--- src/rtl/sevenseg_scan_driver_if.sv ---
// sevenseg_scan_driver_if: digit load bus and scanned display outputs of the 7-segment driver.
interface sevenseg_scan_driver_if;
   logic       load;
   logic [3:0] d3;
   logic [3:0] d2;
   logic [3:0] d1;
   logic [3:0] d0;
   logic [3:0] dp_in;
   logic [3:0] an;
   logic [6:0] seg;
   logic       dp;
   logic       frame_done;
   modport master (output load, d3, d2, d1, d0, dp_in, input an, seg, dp, frame_done);
   modport slave (input load, d3, d2, d1, d0, dp_in, output an, seg, dp, frame_done);
endinterface

--- src/rtl/sevenseg_scan_driver.sv ---
// sevenseg_scan_driver: 4-digit multiplexed 7-segment driver with frame-aligned digit updates.
// Optional SEVENSEG_LEADING_ZERO_BLANK_EN blanks leading zero digits 3..1.
module sevenseg_scan_driver #(
   parameter int SCAN_DIV = 50000,
   parameter int CNT_W = 16
) (
   input logic clk,
   input logic rst,
   sevenseg_scan_driver_if.slave bus
);
   logic [CNT_W-1:0] cnt;
   logic [1:0] idx;
   logic [3:0][3:0] din, pend, disp;
   logic [3:0] pend_dp, disp_dp, cur;
   logic pend_flag, tick, boundary, blank;
   function automatic logic [6:0] decode(input logic [3:0] v);
      case (v)
         4'd0: decode = 7'b1000000;
         4'd1: decode = 7'b1111001;
         4'd2: decode = 7'b0100100;
         4'd3: decode = 7'b0110000;
         4'd4: decode = 7'b0011001;
         4'd5: decode = 7'b0010010;
         4'd6: decode = 7'b0000010;
         4'd7: decode = 7'b1111000;
         4'd8: decode = 7'b0000000;
         4'd9: decode = 7'b0010000;
         default: decode = 7'b0111111;
      endcase
   endfunction
   assign din = {bus.d3, bus.d2, bus.d1, bus.d0};
   assign tick = cnt == CNT_W'(SCAN_DIV - 1);
   assign boundary = tick && idx == 2'd3;
   assign cur = disp[idx];
`ifdef SEVENSEG_LEADING_ZERO_BLANK_EN
   always_comb blank = idx == 2'd3 ? disp[3] == '0 :
                       idx == 2'd2 ? disp[3:2] == '0 :
                       idx == 2'd1 ? disp[3:1] == '0 : 1'b0;
`else
   assign blank = 1'b0;
`endif
   always_ff @(posedge clk) begin
      if (rst) begin
         cnt <= '0;
         idx <= '0;
         pend <= '0;
         disp <= '0;
         pend_dp <= '0;
         disp_dp <= '0;
         pend_flag <= 1'b0;
         bus.an <= 4'b1111;
         bus.seg <= 7'b1111111;
         bus.dp <= 1'b1;
         bus.frame_done <= 1'b0;
      end else begin
         cnt <= tick ? '0 : cnt + 1'b1;
         idx <= tick ? idx + 2'd1 : idx;
         bus.frame_done <= boundary;
         // a load landing on the boundary bypasses pending so it is not delayed a frame
         if (boundary) begin
            disp <= bus.load ? din : pend_flag ? pend : disp;
            disp_dp <= bus.load ? bus.dp_in : pend_flag ? pend_dp : disp_dp;
            pend_flag <= 1'b0;
         end else if (bus.load) begin
            pend <= din;
            pend_dp <= bus.dp_in;
            pend_flag <= 1'b1;
         end
         bus.an <= blank ? 4'b1111 : ~(4'b0001 << idx);
         bus.seg <= blank ? 7'b1111111 : decode(cur);
         bus.dp <= blank | ~disp_dp[idx];
      end
   end
endmodule

--- src/flat_wrapper.sv ---
// flat-port wrapper written by rule: the top's interface ports become plain ports
module sevenseg_scan_driver_flat 
#(
   parameter int SCAN_DIV = 50000,
   parameter int CNT_W = 16
)
  (clk, rst, bus_load, bus_d3, bus_d2, bus_d1, bus_d0, bus_dp_in, bus_an, bus_seg, bus_dp, bus_frame_done);
  sevenseg_scan_driver_if bus_i ();
  input logic clk;
  input logic rst;
  input wire logic [$bits(bus_i.load)-1:0] bus_load;
  input wire logic [$bits(bus_i.d3)-1:0] bus_d3;
  input wire logic [$bits(bus_i.d2)-1:0] bus_d2;
  input wire logic [$bits(bus_i.d1)-1:0] bus_d1;
  input wire logic [$bits(bus_i.d0)-1:0] bus_d0;
  input wire logic [$bits(bus_i.dp_in)-1:0] bus_dp_in;
  output wire logic [$bits(bus_i.an)-1:0] bus_an;
  output wire logic [$bits(bus_i.seg)-1:0] bus_seg;
  output wire logic [$bits(bus_i.dp)-1:0] bus_dp;
  output wire logic [$bits(bus_i.frame_done)-1:0] bus_frame_done;
  assign bus_i.load = bus_load;
  assign bus_i.d3 = bus_d3;
  assign bus_i.d2 = bus_d2;
  assign bus_i.d1 = bus_d1;
  assign bus_i.d0 = bus_d0;
  assign bus_i.dp_in = bus_dp_in;
  assign bus_an = bus_i.an;
  assign bus_seg = bus_i.seg;
  assign bus_dp = bus_i.dp;
  assign bus_frame_done = bus_i.frame_done;
  sevenseg_scan_driver #(.SCAN_DIV(SCAN_DIV), .CNT_W(CNT_W)) u_core (.clk(clk), .rst(rst), .bus(bus_i));
endmodule
--- config.mk ---
export PLATFORM = asap7
export DESIGN_NAME = sevenseg_scan_driver_flat
export DESIGN_NICKNAME = d
export VERILOG_FILES = /design/src/rtl/sevenseg_scan_driver_if.sv /design/src/rtl/sevenseg_scan_driver.sv /design/src/flat_wrapper.sv
export SDC_FILE = /design/constraint.sdc
export NUM_CORES = 1
export LEC_CHECK = 0
export BUFFER_PORTS_ARGS = -buffer_cell BUFx2_ASAP7_75t_R
export CORE_MARGIN = 1
export CORE_UTILIZATION = 51
export CORNER = TC
export CTS_BUF_LIST = BUFx8_ASAP7_75t_R BUFx16f_ASAP7_75t_R
export DETAILED_ROUTE_END_ITERATION = 8
export PLACE_DENSITY = 0.78
export REMOVE_ABC_BUFFERS = 1
export SLEW_MARGIN = 20
export SYNTH_ARGS = -nofsm -noshare
export SYNTH_HDL_FRONTEND = slang
export SYNTH_SLANG_ARGS = --single-unit
--- constraint.sdc ---
# times in ps, capacitances in fF
create_clock -name clk -period 290 [get_ports clk]
set_input_delay 58 -clock clk [delete_from_list [all_inputs] [get_ports clk]]
set_output_delay 58 -clock clk [all_outputs]
set_load 5 [all_outputs]
# Yosys cells after proc, flatten, opt, wreduce, memory -nomap -nowiden
# Memory sizes are Yosys's and may differ from the RTL's. A register that Yosys moved wholly into a read port is not among the register bits.
# Cells that the tools add are included.
[classes] order_cmp=1 n_reduce_logical=6 bitwise_logic=3 muxes=8 n_shift=1 n_eq_ne=2 n_addsub=2
[ops] op="two-way mux 16 bit" count=2
[ops] op="adder 16 x 1 -> 16 bit (second input constant)" count=1
[ops] op="== test 16 bit (second input constant)" count=1
[ops] op="two-way mux 4 bit" count=3
[ops] op="binary-select mux 4 bit (select 2 bit)" count=1
[ops] op="NOT 4 bit" count=1
[ops] op="AND reduction 2 bit" count=2
[ops] op="OR reduction 2 bit" count=2
[ops] op="left shift 1 x 2 -> 4 bit (first input constant)" count=1
[ops] op="< comparator 2 x 3 -> 1 bit (second input constant)" count=1
[ops] op="adder 2 x 1 -> 2 bit (second input constant)" count=1
[ops] op="binary-select mux 1 bit (select 2 bit)" count=1
[ops] op="== test 2 bit (second input constant)" count=1
[ops] op="NOT 1 bit" count=2
[ops] op="nonzero test 2 bit" count=1
[ops] op="logical AND 1 bit" count=1
[ops] op="two-way mux 1 bit" count=1
[word_totals] out_inout_bits=13 rom_bits=112 n_memories=1 regBits=65
[memory_table] name="(no name shown)" words=16 word_bits=7 read_ports=1 rd_clocked_by_memory_dff=1 write_ports=0 line_no="sevenseg_scan_driver.sv:17" rtl="case (v)"

# Longest topological paths before layout
# Gate-level depths: netlist of the first run.
[logic_depth] depth_word=4 depth_mapped=7 ltp_nobuf=5

# Least setup slack after synthesis of the first run
# OpenSTA, ideal clock, no wires.
[synth_path] path_kind="reg2reg" start="reg u_core.cnt[0]" end="reg u_core.pend_dp[1]" path_stages_with_launch=7 setup_time_ps=20.1 required_ps=269.9 arrival_time_ps=283.6 slack_ps=-13.7 synth_period_minus_slack_ps=303.7 cell_sequence="DFFHQNx1 OR4x1 OR4x1 OR4x2 NAND2x1 BUFx3 OA211x2"
[synth_via] elab_chain_cells=4
[synth_lines] element="start: declaration" line_no="sevenseg_scan_driver.sv:11" rtl="logic [CNT_W-1:0] cnt;"
[synth_lines] element="start signal: assignment" line_no="sevenseg_scan_driver.sv:56" rtl="cnt <= tick ? '0 : cnt + 1'b1;"
[synth_lines] element="== test 16 bit" line_no="sevenseg_scan_driver.sv:32" rtl="assign tick = cnt == CNT_W'(SCAN_DIV - 1);"
[synth_lines] element="logical AND 1 bit" line_no="sevenseg_scan_driver.sv:33" rtl="assign boundary = tick && idx == 2'd3;"
[synth_lines] element="NOT 1 bit (no line)"
[synth_lines] element="AND reduction 2 bit (no line)"
[synth_lines] element="end signal: assignment" line_no="sevenseg_scan_driver.sv:66" rtl="pend_dp <= bus.dp_in;"
[synth_lines] element="end: declaration" line_no="sevenseg_scan_driver.sv:14" rtl="logic [3:0] pend_dp, disp_dp, cur;"
# No other way between the ends.
# A chain may end at the register's enable or synchronous reset.

# Final worst setup path of the first run
[layout_path] start="reg u_core.cnt[3]" end="reg u_core.disp[2] in the netlist's numbering"
[layout_via] elab_chain_cells=3
[layout_lines] element="== test 16 bit" line_no="sevenseg_scan_driver.sv:32"
[layout_lines] element="logical AND 1 bit" line_no="sevenseg_scan_driver.sv:33"
[layout_lines] element="AND reduction 2 bit (no line)"
[layout_lines] element="end signal: assignment" line_no="sevenseg_scan_driver.sv:61" rtl="disp <= bus.load ? din : pend_flag ? pend : disp;"
[layout_lines] element="end: declaration" line_no="sevenseg_scan_driver.sv:13" rtl="logic [3:0][3:0] din, pend, disp;"
# No other way between the ends.

==> results.yml, run 1 <==
status:
  status: "complete, but fails checks"
  failed_checks: "setup timing"
synthesis:
  syn-mean-instance-area_um2: 0.123
  ys_seq_area_frac: 0.398
  syn_area_um2: 52.8
  ys_types: 25
  synth_area_leaders: "DFFHQNx1, OA21x2, NAND2x1"
  ys_warn_count: 1
  synth_top_area_cell: "DFFHQNx1"
  syn-instance-count: 429
  yosysTopAreaCellShare: 0.398
  ys_ff_latch: 72
routing:
  drc: 0
  avgViaCountPerCell: 6.24
  drt_pre_antenna_iters: 3
  drtIter0Drc: 82
  final_antenna_net_count: 0
  wl_per_cell_um: 1.53
  wl_um: 851
  via_count: 3470
clocking:
  cts_tree: "built"
  cts_htree_levels: 3
  clockRootBuffer: "BUFx8"
  cts-hold-fix-buffers: 0
  cts_sinks: 72
  path_clk_slew_ps: 16
  clockBufferDepth: 2
  clk_latency_ps: 52
  cts_inserted_buffers: 9
timing:
  worst_pin_slew_ps: 114
  period_share: 1.01
  slew_viol_final: 0
  setup_ws_ps: -3.42
  hold_viol: 0
  setup_violations: 20
  fin_worst_skew_ps: 2.90
  period_minus_slack_ps: 293
  slew_headroom: 0.644
  fmax_ghz: 3.41
  rsz0062_at_grt: "true"
cells_and_area:
  fin_area_um2: 61.2
  final_common_cell: "DFFHQNx1"
  drive_above_1_share: 0.409
  num-nets-final: 501
  ff_latch_area_um2: 21.0
  multi_input_comb_area_um2: 27.0
  diodes: 0
  n_fill_cell: 528
  final_cell_mix: "DFFHQNx1, INVx1, NAND2x1, OA21x2, BUFx2"
  syn_to_final_growth_pct: 15.9
global_route:
  track_usage: 0.0716
  grt_pass1_vias: 3319
  grt_max_degree: 63
  gr-total-overflow: 0
  grt_pass1_wl_um: 1420
critical_path:
  startpoint_type: "register"
  critPathArrivalTime_ps: 341
  required_ps: 338
  reg2regPathDepth: 6
  crit_fanout: 20
  critPathKind: "reg2reg"
  end_kind: "register"
power:
  p_per_area_nw_per_um2: 10500
  peakVddDrop_mv: 5.46
  power.leakage_nw: 60.5
place:
  place_ws_ps: -3.38
  dpl.hpwl_um: 562
  gp_congestion: 0.526
  placed_area_um2: 57.5
  port_buffers: 35
hold_path:
  min_path_cells: 2
  hp-class: "in2reg"
die:
  start_util: 0.523
  num_rows: 37
  io_pins: 36
  die-area_um2: 148
  core-area_um2: 101
  die_h_um: 12.2
  die_w_um: 12.2
flow_run:
  max-cap-violations: 0
[report_power, final]
| part | total (mW) | switching (mW) | internal, mW |
|---|---|---|---|
| registers | 0.306 | 0.00406 | 0.302 |
| clock network | 0.277 | 0.102 | 0.175 |
| logic | 0.0568 | 0.0275 | 0.0293 |
[synth_stat cells (all sizes together)]
cell type,instances
AO21,32
BUF,26
AOI211,6
AO221,1
OR2,5
XOR2,2
OR4,11
AO211,6
AND2,32
XNOR2,1
AND3,17
DFFHQN,72
OR5,3
NOR2,21
INV,64
AO22,3
NAND2,42
OA211,26
OAI21,4
OA21,42
OR3,13
[per-layer routing]
metal	routed length, um	GRT usage	vias to the layer above
M7	0	0	-
M6	0	0	0
M4	53	0.0227	22
M5	28	0.0276	0
M2	356	0.164	1800
M3	413	0.138	127
M1	-	-	1521
[stage by stage]
step	TNS [ps]	hold WS (ps)	cells	util	power, mW
5_1_grt	-353	36.1	556	0.607	0.655
6_report	-23.4	38.5	556	0.607	0.640
3_3_place_gp	0	69.0	533	0.570	0.371
3_5_place_dp	-31.2	70.4	533	0.570	0.371
2_1_floorplan	-3379	63.7	403	-	0.352
4_1_cts	-20.1	37.0	549	0.597	0.643
[path summary, 6_finish.rpt]
kind | slack [ps] | end | from
max | -3 | u_core.disp[2] | u_core.cnt[3]
min | 39 | u_core.pend_dp[0] | bus_dp_in[0]
max reg2reg | -3 | u_core.disp[2] | u_core.cnt[3]
min reg2reg | 72 | u_core.cnt[4] | u_core.cnt[4]
[what timing repair did]
| action | in CTS | in global routing |
|---|---|---|
| setup buffers | 1 | 4 |
| resized for setup | 0 | 12 |
| endpoints found under the setup margin | 19 | 45 |
| pin swaps | 1 | 10 |
| cloned | 0 | 3 |
[registers in the layout (all words and copies together) (netlist names)]
register	flops
u_core.cnt	16
u_core.disp	16
u_core.pend	16
u_core.bus.seg	7
u_core.bus.an	4
u_core.disp_dp	4
u_core.pend_dp	4
u_core.idx	2
u_core.bus.dp	1
u_core.bus.frame_done	1
u_core.pend_flag	1
[kinds of logic (layout without fill, tap and decap cells)]
logic type	after synthesis	in the layout	share of synthesized area
AND/OR/NAND/NOR	144	144	0.244
buffers and inverters	90	143	0.0925
flip-flops	72	72	0.398
XOR/XNOR	3	3	0.00911
AO/OA/AOI/OAI	120	120	0.257
[area by class of cell]
class,instances,area share
repair buffers,64,0.0910
clock buffers,14,0.0424
multi-input cells,267,0.441
flip-flops and latches,72,0.343
well taps,74,0.0353
clock inverters,1,0.000953
inverters,64,0.0462
[critical path, stage by stage, from the launching register on]
cell,delay [ps]
DFFHQNx1,54
OR4x1,44
OR4x1,44
OR4x2,59
BUFx10,33
AND2x2,25
OA21x2,23
(Power assumes the default switching activity.)
==> run 2, diff against run 1 <==
ABC_AREA = 1   (was not set)
==> run 2 against run 1 <==
Compared with the run above:
- the flow now finishes without violations
- largest cell class unchanged
- utilization down 3.6 points
- clock power down 19%
- combinational power up 17%
- global-route usage about the same
- final cell count up 5.4%
- sequential power about the same
- clock skew up 0.27 ps
- die area up 13%
==> results.yml, run 2 <==
critical_path:
  required_ps: 327
  end_kind: "register"
  cp_cell_sequence: "NOR2x2, INVx2, OAI22x1, NOR2x1, OAI21x1, XOR2x2, NAND2x1"
  critPathMaxStageDelay_ps: 78
  critPathArrivalTime_ps: 316
  cp.depth: 7
  slowest_stage: "DFFHQNx1"
  critPathKind: "reg2reg"
  startpoint_type: "register"
  reg2regPathDepth: 7
  crit_buf_inv: 1
  crit_family: "flip-flops"
  crit_fanout: 8
routing:
  avgViaCountPerCell: 6.32
  drt_pre_antenna_iters: 4
  wl_um: 909
  final_antenna_net_count: 0
  drtIter0Drc: 35
  via_count: 3703
  wl_per_cell_um: 1.55
  drc: 0
synthesis:
  ys_types: 36
  syn_area_um2: 61.2
  yosys-top-cells-count: "INVx1, DFFHQNx1, OAI21x1"
  syn-instance-count: 467
  yosys_most_used_dff: "DFFHQNx1"
  ys_ff_latch: 72
  synth.most_common_cell: "INVx1"
  ys_seq_area_frac: 0.343
  async_reset_ff_frac: 0
  syn-mean-instance-area_um2: 0.131
  ys_warn_count: 1
  synth_top_area_cell: "DFFHQNx1"
  yosysTopAreaCellShare: 0.343
  synth_area_leaders: "DFFHQNx1, NAND3x1, OAI21x1"
power:
  power.leakage_nw: 56.6
  power.total_mw: 0.597
  peakVddDrop_mv: 5.20
  p_per_area_nw_per_um2: 8880
die:
  io_pins: 36
  die_h_um: 13.0
  core-area_um2: 118
  die-area_um2: 168
  num_rows: 40
  die_w_um: 13.0
  start_util: 0.520
cells_and_area:
  largestRegisters: "u_core.cnt (16), u_core.disp (16), u_core.pend (16)"
  fin_cells: 586
  final_common_cell: "INVx1"
  num-nets-final: 525
  syn_to_final_growth_pct: 9.79
  ff_latch_area_um2: 21.0
  final_cell_mix: "INVx1, DFFHQNx1, OAI21x1"
  fin_util: 0.571
  diodes: 0
  multi_input_comb_area_um2: 33.5
  drive_above_1_share: 0.204
  n_fill_cell: 603
  fin_area_um2: 67.2
timing:
  slew_headroom: 0.673
  period_share: 0.964
  fin_worst_skew_ps: 3.17
  setup_tns_ps: 0
  fmax_ghz: 3.58
  slew_viol_final: 0
  period_minus_slack_ps: 279
  setup_ws_ps: 10.5
  timing.hold.ws_ps: 32.7
  hold_viol: 0
  setup_violations: 0
  rsz0062_at_grt: "false"
  worst_pin_slew_ps: 105
clocking:
  clockRootBuffer: "BUFx8"
  cts_inserted_buffers: 9
  cts-hold-fix-buffers: 0
  path_clk_slew_ps: 16
  cts_htree_levels: 3
  cts_tree: "built"
  clockBufferDepth: 2
  cts_sinks: 72
  clk_latency_ps: 53
place:
  place_ws_ps: 8.86
  placedCellCount: 567
  dpl.hpwl_um: 666
  placed_area_um2: 64.8
  port_buffers: 35
  gp_congestion: 0.548
global_route:
  gr-total-overflow: 0
  grt_max_degree: 41
  grt_pass1_wl_um: 1570
  grt_pass1_vias: 3606
  track_usage: 0.0721
status:
  status: "completed"
flow_run:
  max-cap-violations: 0
hold_path:
  min_path_cells: 3
  hp-class: "in2reg"
==> run 2: cell count changes in the layout (fill, tap and decap cells not counted), moves of 8 or more <==
cell,previous run,this run
AND2x2,31,7
AND3x1,17,3
AO21x1,32,24
AOI21x1,0,51
BUFx3,22,14
INVx1,63,75
NAND2x1,42,24
NAND3x1,0,42
NOR2x1,21,37
OA211x2,26,0
OA21x2,42,1
OAI21x1,4,56
OR3x1,13,5
==> run 2: final timing paths <==
| path | startpoint | endpoint | slack, ps |
|---|---|---|---|
| worst max-delay path | u_core.idx[0] | u_core.bus.seg[0] | 11 |
| worst min-delay path | bus_d1[1] | u_core.pend[5] | 33 |
| worst max register to register | u_core.idx[0] | u_core.bus.seg[0] | 11 |
| worst min register to register | u_core.disp_dp[3] | u_core.disp_dp[3] | 63 |
==> run 2: cell type report <==
type | count | share of cell area
Sequential cell | 72 | 0.312
Multi-Input combinational cell | 285 | 0.498
Timing Repair Buffer | 56 | 0.0722
Clock buffer | 10 | 0.0260
Clock inverter | 5 | 0.00434
Tap cell | 80 | 0.0347
Inverter | 78 | 0.0527
==> run 2: per-layer routing <==
layer,up-vias,global-route usage,wire length [um]
M5,0,0.0277,33
M4,28,0.0280,57
M6,0,0,0
M1,1577,-,-
M7,-,0,0
M2,1991,0.157,367
M3,107,0.141,450
==> run 2: where the power goes <==
part | switching, mW | internal (mW)
Combinational | 0.0423 | 0.0238
Sequential | 0.00442 | 0.301
Clock | 0.104 | 0.121
Total | 0.151 | 0.446
==> run 2: kinds of logic after synthesis <==
logic type	Yosys count	share of synthesized area
compound gates	141	0.261
xor+xnor	2	0.00524
flops	72	0.343
simple gates	142	0.280
buf+inv	110	0.111
==> run 2: repair_timing <==
action,CTS,global route
gates resized for setup,0,0
setup buffers,0,4
endpoints found under the setup margin,0,3
==> run 2: worst min-delay path: cells and delay by family <==
kind | cells | cell delay (ps)
compound gates | 1 | 10
simple gates | 1 | 15
buf+inv | 1 | 17
